## src/rtl/mux4_rr_arbiter_if.sv

```systemverilog
// Handshake bundle between four requesters, the arbiter and one downstream sink.
//   slave  : arbiter side. It takes the req_* and out_ready signals in and
//            drives req_ready, the out_* signals and busy.
//   master : environment side. It drives the requesters and the sink.
interface mux4_rr_arbiter_if #(
    parameter int DATA_W = 32
);
    logic [3:0]        req_valid;
    logic [3:0]        req_last;
    logic [DATA_W-1:0] req_data0;
    logic [DATA_W-1:0] req_data1;
    logic [DATA_W-1:0] req_data2;
    logic [DATA_W-1:0] req_data3;
    logic [3:0]        req_ready;
    logic              out_valid;
    logic [DATA_W-1:0] out_data;
    logic              out_last;
    logic [1:0]        out_sel;
    logic              out_ready;
    logic              busy;

    modport slave (
        input  req_valid, req_last, req_data0, req_data1, req_data2, req_data3, out_ready,
        output req_ready, out_valid, out_data, out_last, out_sel, busy
    );

    modport master (
        output req_valid, req_last, req_data0, req_data1, req_data2, req_data3, out_ready,
        input  req_ready, out_valid, out_data, out_last, out_sel, busy
    );
endinterface

```

## src/rtl/mux4_rr_arbiter.sv

```systemverilog
// Four-way round-robin burst arbiter with a single registered output stage.
// Ports:
//   clk   : rising-edge clock
//   rst_n : asynchronous active-low reset
//   bus   : mux4_rr_arbiter_if.slave. It carries the requester valid, last,
//           data and ready signals, the registered out_* beat with out_ready,
//           and busy.
// State table:
//   IDLE | arbitrating. No requester is granted and req_ready is 0000.
//   OWN  | the owner streams beats until it sends its last beat.
module mux4_rr_arbiter #(
    parameter int DATA_W = 32
) (
    input  logic                  clk,
    input  logic                  rst_n,
    mux4_rr_arbiter_if.slave      bus
);
    typedef enum logic {IDLE = 1'b0, OWN = 1'b1} state_t;

    state_t            state;
    logic [1:0]        owner;
    logic [1:0]        ptr;
    logic [1:0]        grant;
    logic              found;
    logic              out_valid_q;
    logic [DATA_W-1:0] out_data_q;
    logic              out_last_q;
    logic [1:0]        out_sel_q;
    logic              can_load;
    logic              xfer;
    logic [DATA_W-1:0] own_data;
    logic [3:0]        ready;

    // The scan runs from the highest offset down, so the lowest offset from
    // ptr that has a request is the last one written and wins.
    always_comb begin
        logic [1:0] cand;
        grant = ptr;
        found = 1'b0;
        cand  = ptr;
        for (int k = 3; k >= 0; k--) begin
            cand = ptr + 2'(k);
            if (bus.req_valid[cand]) begin
                grant = cand;
                found = 1'b1;
            end
        end
    end

    always_comb begin
        case (owner)
            2'd0:    own_data = bus.req_data0;
            2'd1:    own_data = bus.req_data1;
            2'd2:    own_data = bus.req_data2;
            default: own_data = bus.req_data3;
        endcase
    end

    // The output register can take a new beat when it is empty or draining.
    assign can_load = !out_valid_q || bus.out_ready;
    assign xfer     = (state == OWN) && bus.req_valid[owner] && can_load;

    always_comb begin
        ready = 4'b0000;
        if (state == OWN && can_load) begin
            ready[owner] = 1'b1;
        end
    end

    always_ff @(posedge clk or negedge rst_n) begin
        if (!rst_n) begin
            state       <= IDLE;
            owner       <= 2'd0;
            ptr         <= 2'd0;
            out_valid_q <= 1'b0;
            out_data_q  <= '0;
            out_last_q  <= 1'b0;
            out_sel_q   <= 2'd0;
        end else begin
            case (state)
                IDLE: begin
                    if (found) begin
                        owner <= grant;
                        state <= OWN;
                    end
                end
                OWN: begin
                    if (xfer && bus.req_last[owner]) begin
                        state <= IDLE;
                        ptr   <= owner + 2'd1;
                    end
                end
                default: state <= IDLE;
            endcase

            if (xfer) begin
                out_valid_q <= 1'b1;
                out_data_q  <= own_data;
                out_last_q  <= bus.req_last[owner];
                out_sel_q   <= owner;
            end else if (out_valid_q && bus.out_ready) begin
                out_valid_q <= 1'b0;
            end
        end
    end

    assign bus.req_ready = ready;
    assign bus.out_valid = out_valid_q;
    assign bus.out_data  = out_data_q;
    assign bus.out_last  = out_last_q;
    assign bus.out_sel   = out_sel_q;
    assign bus.busy      = (state == OWN);
endmodule

```

## src/flat_wrapper.sv

```systemverilog
// flat-port wrapper written by rule: the top's interface ports become plain ports
module mux4_rr_arbiter_flat 
#(
    parameter int DATA_W = 32
)
  (clk, rst_n, bus_req_valid, bus_req_last, bus_req_data0, bus_req_data1, bus_req_data2, bus_req_data3, bus_out_ready, bus_req_ready, bus_out_valid, bus_out_data, bus_out_last, bus_out_sel, bus_busy);
  mux4_rr_arbiter_if #(.DATA_W(DATA_W)) bus_i ();
  input  logic clk;
  input  logic rst_n;
  input wire logic [$bits(bus_i.req_valid)-1:0] bus_req_valid;
  input wire logic [$bits(bus_i.req_last)-1:0] bus_req_last;
  input wire logic [$bits(bus_i.req_data0)-1:0] bus_req_data0;
  input wire logic [$bits(bus_i.req_data1)-1:0] bus_req_data1;
  input wire logic [$bits(bus_i.req_data2)-1:0] bus_req_data2;
  input wire logic [$bits(bus_i.req_data3)-1:0] bus_req_data3;
  input wire logic [$bits(bus_i.out_ready)-1:0] bus_out_ready;
  output wire logic [$bits(bus_i.req_ready)-1:0] bus_req_ready;
  output wire logic [$bits(bus_i.out_valid)-1:0] bus_out_valid;
  output wire logic [$bits(bus_i.out_data)-1:0] bus_out_data;
  output wire logic [$bits(bus_i.out_last)-1:0] bus_out_last;
  output wire logic [$bits(bus_i.out_sel)-1:0] bus_out_sel;
  output wire logic [$bits(bus_i.busy)-1:0] bus_busy;
  assign bus_i.req_valid = bus_req_valid;
  assign bus_i.req_last = bus_req_last;
  assign bus_i.req_data0 = bus_req_data0;
  assign bus_i.req_data1 = bus_req_data1;
  assign bus_i.req_data2 = bus_req_data2;
  assign bus_i.req_data3 = bus_req_data3;
  assign bus_i.out_ready = bus_out_ready;
  assign bus_req_ready = bus_i.req_ready;
  assign bus_out_valid = bus_i.out_valid;
  assign bus_out_data = bus_i.out_data;
  assign bus_out_last = bus_i.out_last;
  assign bus_out_sel = bus_i.out_sel;
  assign bus_busy = bus_i.busy;
  mux4_rr_arbiter #(.DATA_W(DATA_W)) u_core (.clk(clk), .rst_n(rst_n), .bus(bus_i));
endmodule
```

## config.mk

```make
export PLATFORM = asap7
export DESIGN_NAME = mux4_rr_arbiter_flat
export DESIGN_NICKNAME = d
export VERILOG_FILES = /design/src/rtl/mux4_rr_arbiter_if.sv /design/src/rtl/mux4_rr_arbiter.sv /design/src/flat_wrapper.sv
export SDC_FILE = /design/constraint.sdc
export NUM_CORES = 1
export LEC_CHECK = 0
export BUFFER_PORTS_ARGS = -buffer_cell BUFx2_ASAP7_75t_R
export CORE_MARGIN = 0.75
export CORE_UTILIZATION = 40
export CORNER = BC
export CTS_CLUSTER_SIZE = 24
export DETAILED_ROUTE_END_ITERATION = 6
export PLACE_DENSITY = 0.7
export SLEW_MARGIN = 15
export SYNTH_ARGS = -nofsm -noshare
export SYNTH_HDL_FRONTEND = slang
export SYNTH_SLANG_ARGS = --single-unit
```

## constraint.sdc

```tcl
# times in ps, capacitances in fF
create_clock -name clk -period 312 [get_ports clk]
set_input_delay 46.8 -clock clk [delete_from_list [all_inputs] [get_ports clk]]
set_output_delay 46.8 -clock clk [all_outputs]
set_load 0.5 [all_outputs]
```

# After elaboration in Yosys (flattened, before gate mapping)
# Cells that the tools add are included.
dict set report classes {
  addsub 4
  shift 0
  mul 0
  n_lt_le_gt_ge 6
  n_eq_ne 2
  reduce_logical 12
  n_bitwise 1
  n_div 0
  muxes 29
}
# cell count
set ops {}
lappend ops {{$pmux 32 s3} 1}
lappend ops {{$lt 2x3->1 const B} 5}
lappend ops {{$mux 1} 15}
lappend ops {{$bmux 1 s2} 6}
lappend ops {{$mux 2} 4}
lappend ops {{$logic_and 1x1->1} 6}
lappend ops {{$add 2x1->2 const B} 2}
lappend ops {{$add 2x2->2 const B} 2}
lappend ops {{$mux 4} 1}
lappend ops {{$reduce_and 2->1} 2}
lappend ops {{$demux 1 s2} 1}
lappend ops {{$eq 2x1->1 const B} 1}
lappend ops {{$eq 2x2->1 const B} 1}
lappend ops {{$ge 2x1->1 const B} 1}
lappend ops {{$logic_not 2->1} 1}
lappend ops {{$pmux 1 s2} 1}
lappend ops {{$reduce_bool 2->1} 1}
lappend ops {{$logic_not 1->1} 1}
lappend ops {{$logic_or 1x1->1} 1}
lappend ops {{$not 1->1} 1}
dict set report totals {
  inputBits 139
  out_inout_bits 41
  ramBits 0
  word_cells 61
  romBits 0
  n_memories 0
  regBits 41
  latch_bits 0
}

# Logic depth before layout (Yosys ltp)
# Gate-level depths: netlist (run 1).
dict set report depth {
  ltp_word 9
  mapped_depth 8
  depth_no_buf 5
}

# Least setup slack after synthesis (run 1)
# No wires, ideal clock.
dict set report synth_timing {
  kind {input to register}
  start {input bus_req_valid[2]}
  end {register u_core.out_data_q[24], in the netlist u_core.bus.out_data[24]}
  arrival_time_ps 173.0
  slack_ps 123.8
  setup_time_ps 15.3
  path_buffers 3
  cell_stages 8
  required_ps 296.7
  path_cell_list {BUFx6f NAND2x1 OA211x2 OR3x1 BUFx6f BUFx6f OR3x1 OAI21x1}
}
dict set report synth_via {
  elab_chain_len 4
}
# element line
set synth_rtl {}
lappend synth_rtl {{start, declared} flat_wrapper.sv:10} ;# input wire logic [$bits(bus_i.req_valid)-1:0] bus_req_valid;
lappend synth_rtl {{$bmux 1 s2} mux4_rr_arbiter.sv:61} ;# assign xfer = (state == OWN) && bus.req_valid[owner] && can_load;
lappend synth_rtl {{$mux 1 (not written as such)} mux4_rr_arbiter.sv:61}
lappend synth_rtl {{$logic_and 1x1->1 (2 in series)} mux4_rr_arbiter.sv:61}
lappend synth_rtl {{end signal, assigned} mux4_rr_arbiter.sv:98} ;# out_data_q <= own_data;
lappend synth_rtl {{end, declared} mux4_rr_arbiter.sv:26} ;# logic [DATA_W-1:0] out_data_q;
# Every way passes these cells. The select of a mux whose other input is x is not followed.
# A chain may end at the register's enable or synchronous reset.

# Worst setup path after layout (run 1)
dict set report layout_timing {
  start {register u_core.owner[0]}
  end {output bus_req_ready[1]}
}
dict set report layout_via {
  elab_chain_len 5
  word_cells_on_any_way 6
  cone_classes {order compare (2); mux (3); reduce/logical (1)}
}
# element line
set layout_rtl {}
lappend layout_rtl {{start, declared} mux4_rr_arbiter.sv:21} ;# logic [1:0] owner;
lappend layout_rtl {{start signal, assigned} mux4_rr_arbiter.sv:83} ;# owner <= grant;
lappend layout_rtl {{$lt 2x3->1 (not written as such) or $ge 2x1->1 (tied branches)} mux4_rr_arbiter.sv:66} ;# ready[owner] = 1'b1;
lappend layout_rtl {{$logic_and 1x1->1 (not written as such)} mux4_rr_arbiter.sv:66}
lappend layout_rtl {{$mux 1 (not written as such)} mux4_rr_arbiter.sv:66}
lappend layout_rtl {{$demux 1 s2 *} mux4_rr_arbiter.sv:66}
lappend layout_rtl {{$mux 4 *} mux4_rr_arbiter.sv:65} ;# if (state == OWN && can_load) begin
lappend layout_rtl {{end, declared} flat_wrapper.sv:17} ;# output wire logic [$bits(bus_i.req_ready)-1:0] bus_req_ready;
# Mark *: on every way between the ends. The rest lies on a longest branch, timed or not.

==> results of run 1 <==
layout make-up:
type / count / share of cell area (%)
well taps: 80 / 3.65
clock buffers: 5 / 0.799
repair buffers: 186 / 21.5
inverters: 111 / 7.69
tie cells: 41 / 2.81
flip-flops and latches: 41 / 24.3
clock inverters: 3 / 0.411
multi-input cells: 243 / 38.9
cell families (layout without fill, tap and decap cells):
family / after synthesis / count (layout) / share of synthesized area [%]
XOR/XNOR: 1 / 1 / 0.331
AO/OA/AOI/OAI: 113 / 113 / 27.2
other: 1 / 41 / 0.0903
AND/OR/NAND/NOR: 129 / 129 / 23.8
buffers and inverters: 145 / 305 / 16.5
flip-flops: 41 / 41 / 32.1
sequential cells by signal (all words and copies together), names as in the netlist:
| signal | flops |
|---|---|
| u_core.bus.busy | 1 |
| u_core.bus.out_data | 32 |
| u_core.bus.out_last | 1 |
| u_core.bus.out_sel | 2 |
| u_core.bus.out_valid | 1 |
| u_core.owner | 2 |
| u_core.ptr | 2 |
cell usage after synthesis:
cell type    count
BUFx4f           3
BUFx6f           6
INVx2            1
TIEHIx1          1
OR2x2            2
NAND2x1         71
AND3x1           4
OA211x2         68
OAI21x1         33
INVx1          109
BUFx3            3
DFFASRHQNx1     41
NOR2x1           6
AO21x1           3
INVx4            1
OA21x2           4
AO32x1           1
OR4x1            4
OR3x1           36
OR5x1            1
XOR2x2           1
NAND3x1          1
AND5x1           1
BUFx2           22
AOI21x1          2
AOI211x1         2
AND4x1           3
worst max-delay path: stages (launching register included):
cell and delay [ps]:
DFFASRHQNx1 62, BUFx3 42, INVx1 27, AND3x1 21, BUFx2 13
final timing paths:
path	startpoint	endpoint	slack, ps	cells past startpoint
max reg2reg	u_core.owner[0]$_DFFE_PN0P_	u_core.bus.out_data[17]$_DFFE_PN0P_	60	4
min	rst_n	u_core.bus.out_data[16]$_DFFE_PN0P_	23	1
max	u_core.owner[0]$_DFFE_PN0P_	bus_req_ready[1]	52	4
max in group asynchronous	rst_n	u_core.bus.out_data[1]$_DFFE_PN0P_	254	1
min in group clk	bus_out_ready	u_core.bus.out_valid$_DFFE_PN0P_	25	3
min reg2reg	u_core.bus.out_data[16]$_DFFE_PN0P_	u_core.bus.out_data[16]$_DFFE_PN0P_	38	1
power breakdown:
part	switching, mW	internal, mW	total (mW)
logic	0.512	0.517	1.03
registers	0.0979	0.353	0.451
clock network	0.0745	0.0450	0.120
metal layers:
metal | global-route usage [%] | part of all wire, %
M5 | 2.20 | 4.4
M7 | 0 | 0
M2 | 20.1 | 36
M3 | 18.3 | 46
M4 | 4.06 | 14
M6 | 0 | 0
metrics by stage:
stage | setup WS (ps) | hold slack [ps] | cell area (µm²)
global placement | 77.6 | 37.9 | 63.1
CTS | 48.5 | 24.7 | 63.9
finish | 51.7 | 23.2 | 63.9
detailed placement | 73.8 | 38.1 | 63.1
global route | 38.6 | 24.3 | 63.9
floorplan | 124 | 29.9 | 50.2
==> flow_summary.toml, run 1 <==
[logic_synthesis]
seq_area_frac_synth_pct = 32.1
ys_seq_elements = 41
synth_cell_types = 27
syn-cell-area_um2 = 48.4
yosysTopAreaCellShare_pct = 32.1
syn_inst = 430
yosysWarnings = 1
synth_area_per_cell_um2 = 0.113
synthTopCellsByArea = "DFFASRHQNx1 (32%), OA211x2 (16%), NAND2x1 (13%)"
synth_top_cell_by_area = "DFFASRHQNx1"

[route]
vias_per_cell = 6.17
wl_m4_um = 166
drt_iter0_drc = 93
num_vias = 4381
remaining_drc_errors = 0
drt-m2-wl_um = 414
route.antenna.remaining_nets = 0
wl_m3_um = 528
drt-total-wl_mm = 1.16
wl_per_cell_um = 1.63
dr.pass1.iters = 4

[placement]
place_hpwl_um = 913
port_buffers = 179
dp.cells = 702
routabilityCongestion = 0.531

[finish]
fin_cells = 710
fin_util_pct = 54.0
drive_above_1_share_pct = 43.0
nets = 768
multiInputGateArea_um2 = 24.8
fillers = 690
mostFrequentLayoutCells = "BUFx2 (179), INVx1 (109), NAND2x1 (71)"
insertedDiodeCount = 0
area_growth_pct = 32.0
seq_area_um2 = 15.5
final_common_cell = "BUFx2"

[grt]
grtUsageTotal_pct = 9.13
grt-ovfl-total = 0
grt_max_degree = 86
grt_pass1_wl_mm = 1.88
first_global_vias = 4470

[timing]
max-slew-margin-rel_pct = 37.3
setup_viol = 0
post-route-period-util_pct = 83.4
slew_viol_final = 0
skew_ps = 3.41
final-hold-violation-count = 0
fin_setup_tns_ps = 0
max_freq_mhz = 3840
rsz0062_at_grt = "false"
tightest_slew_ps = 201
period_needed_ps = 260

[clocking]
cts_hold_buf = 0
postCtsSetupBuffers = 0
cts-root-buf = "BUFx4"
insertion_delay_ps = 44
cts_num_sinks = 41
cts_max_level = 2
cts_tree = "done"
clk_pin_slew_ps = 22
cts_buffer_depth = 2
numCtsBuffers = 5
ctsResizeCount = 0

[hold_path]
hold_class = "input port to asynchronous set/reset pin"

[setup_path]
start_kind = "flop"
cp.arrival_ps = 213
cp-end-kind = "primary output"
path_class = "flop to primary output"
path_max_fanout = 40
cp_data_required_time_ps = 265

[floorplanning]
num_rows = 40
initial_utilization_pct = 40.9
core_um2 = 118
io-pin-count = 180
die_h_um = 12.5
die-area_um2 = 156
die_x_um = 12.5

[flow_run]
cap_violations = 0

[run_status]
status = "complete, no violations"

[pwr]
p_leak_nw = 32.4
power_mw = 1.60
ir_drop_v = 0.0114
power_density_nw_per_um2 = 25000
Power figures use the tool's default switching activity.
==> run 2, diff against run 1 <==
Settings changed: PLACE_DENSITY 0.7 to 0.73.
Clock period 312 ps to 230 ps, I/O delays scaled along.
==> flow_summary.toml, run 2 (synthesis results as in run 1) <==
[run_status]
status = "complete, no violations"

[setup_path]
worst_path_max_delay_cell = "DFFASRHQNx1"
cp_data_required_time_ps = 196
cp-end-kind = "primary output"
worstPathCellList = "INVx2 > BUFx3 > AND3x1 > BUFx2"
start_kind = "flop"
cp.arrival_ps = 187
max_stage_delay_ps = 53
path_class = "flop to primary output"
path_max_fanout = 25

[route]
num_vias = 4371
route.antenna.remaining_nets = 0
remaining_drc_errors = 0
drt_iter0_drc = 103
wl_per_cell_um = 1.60
vias_per_cell = 6.11
drt-total-wl_mm = 1.15
dr.pass1.iters = 3

[floorplanning]
num_rows = 40
io-pin-count = 180
die_h_um = 12.5
die_x_um = 12.5
initial_utilization_pct = 40.9
core_um2 = 118
die-area_um2 = 156

[clocking]
cts_max_level = 2
numCtsBuffers = 5
cts-root-buf = "BUFx4"
clk_pin_slew_ps = 17
cts_hold_buf = 0
cts_tree = "done"
cts_buffer_depth = 2
cts_num_sinks = 41
insertion_delay_ps = 42

[timing]
slew_viol_final = 0
setup_viol = 0
skew_ps = 2.34
rsz0062_at_grt = "false"
period_needed_ps = 221
fin_setup_tns_ps = 0
max-slew-margin-rel_pct = 57.8
post-route-period-util_pct = 96.2
final-hold-violation-count = 0
tightest_slew_ps = 135
max_freq_mhz = 4520

[placement]
port_buffers = 179
place_hpwl_um = 922
routabilityCongestion = 0.554
placedInstanceArea_um2 = 63.7

[grt]
grtUsageTotal_pct = 8.94
m2_usage_pct = 19.5
first_global_vias = 4401
grt_pass1_wl_mm = 1.84
grt_busiest_layer = "M2"
grt_max_degree = 62
m3_usage_pct = 17.6
grt_use_m4_pct = 4.17
grt-ovfl-total = 0

[finish]
drive_above_1_share_pct = 43.5
final_cell_area_um2 = 64.8
final_common_cell = "BUFx2"
fillers = 695
mostFrequentLayoutCells = "BUFx2 (179), INVx1 (109), NAND2x1 (71)"
fin_util_pct = 54.7
largest_reg_flops = 32
nets = 774
area_growth_pct = 33.8
insertedDiodeCount = 0

[pwr]
ir_drop_v = 0.0117
power_density_nw_per_um2 = 34200
power_mw = 2.22
p_leak_nw = 33.2

[hold_path]
hold_class = "input port to asynchronous set/reset pin"

[flow_run]
cap_violations = 0
[run 2: final cells by class]
cell class	instances	area (µm²)	share of cell area [%]
multi-input combinational	243	24.8	38.3
inverter	111	4.91	7.58
sequential	41	15.5	24.0
tap	80	2.33	3.60
clock inverter	1	0.0729	0.113
tie	41	1.79	2.77
timing repair buffer	192	14.6	22.5
clock buffer	6	0.744	1.15
[run 2: per-stage QoR]
step           setup WS (ps)  hold slack [ps]  cells
4_1_cts                 1.38             15.7    714
2_1_floorplan           43.5             17.6    470
3_5_place_dp            20.0             38.1    706
3_3_place_gp            21.1             37.7    706
6_report                8.77             14.5    715
5_1_grt                0.875             14.9    715
[run 2: path summary, 6_finish.rpt]
check | startpoint | endpoint | slack [ps] | cells after the start
setup / recovery | u_core.owner[1]$_DFFE_PN0P_ | bus_req_ready[2] | 9 | 4
hold / removal | rst_n | u_core.bus.out_data[16]$_DFFE_PN0P_ | 15 | 1
setup reg to reg | u_core.owner[1]$_DFFE_PN0P_ | u_core.ptr[1]$_DFFE_PN0P_ | 20 | 5
hold reg to reg | u_core.bus.out_data[17]$_DFFE_PN0P_ | u_core.bus.out_data[17]$_DFFE_PN0P_ | 38 | 1
max in group asynchronous | rst_n | u_core.owner[0]$_DFFE_PN0P_ | 188 | 1
min in group clk | bus_out_ready | u_core.bus.out_valid$_DFFE_PN0P_ | 16 | 3
[run 2: power by group]
part           switching [mW]  internal (mW)
Clock                  0.0864         0.0838
Combinational           0.714          0.728
Sequential              0.124          0.480
[run 2: metal layers]
layer	up-vias	routed length, µm
M1	1757	-
M2	2217	407
M3	305	522
M4	92	154
M5	0	61
M6	0	0
M7	-	0
[run 2: critical path, delay by kind of cell (launching register included)]
| kind | cells | cell delay, ps |
|---|---|---|
| flip-flops | 1 | 53 |
| buffers and inverters | 3 | 65 |
| AND/OR/NAND/NOR | 1 | 24 |
[run 2: what timing repair did]
action / in CTS / in global routing
setup endpoints to repair: 2 / 2
setup buffers: 1 / 1
resized for setup: 3 / 2
pin swaps: 0 / 1
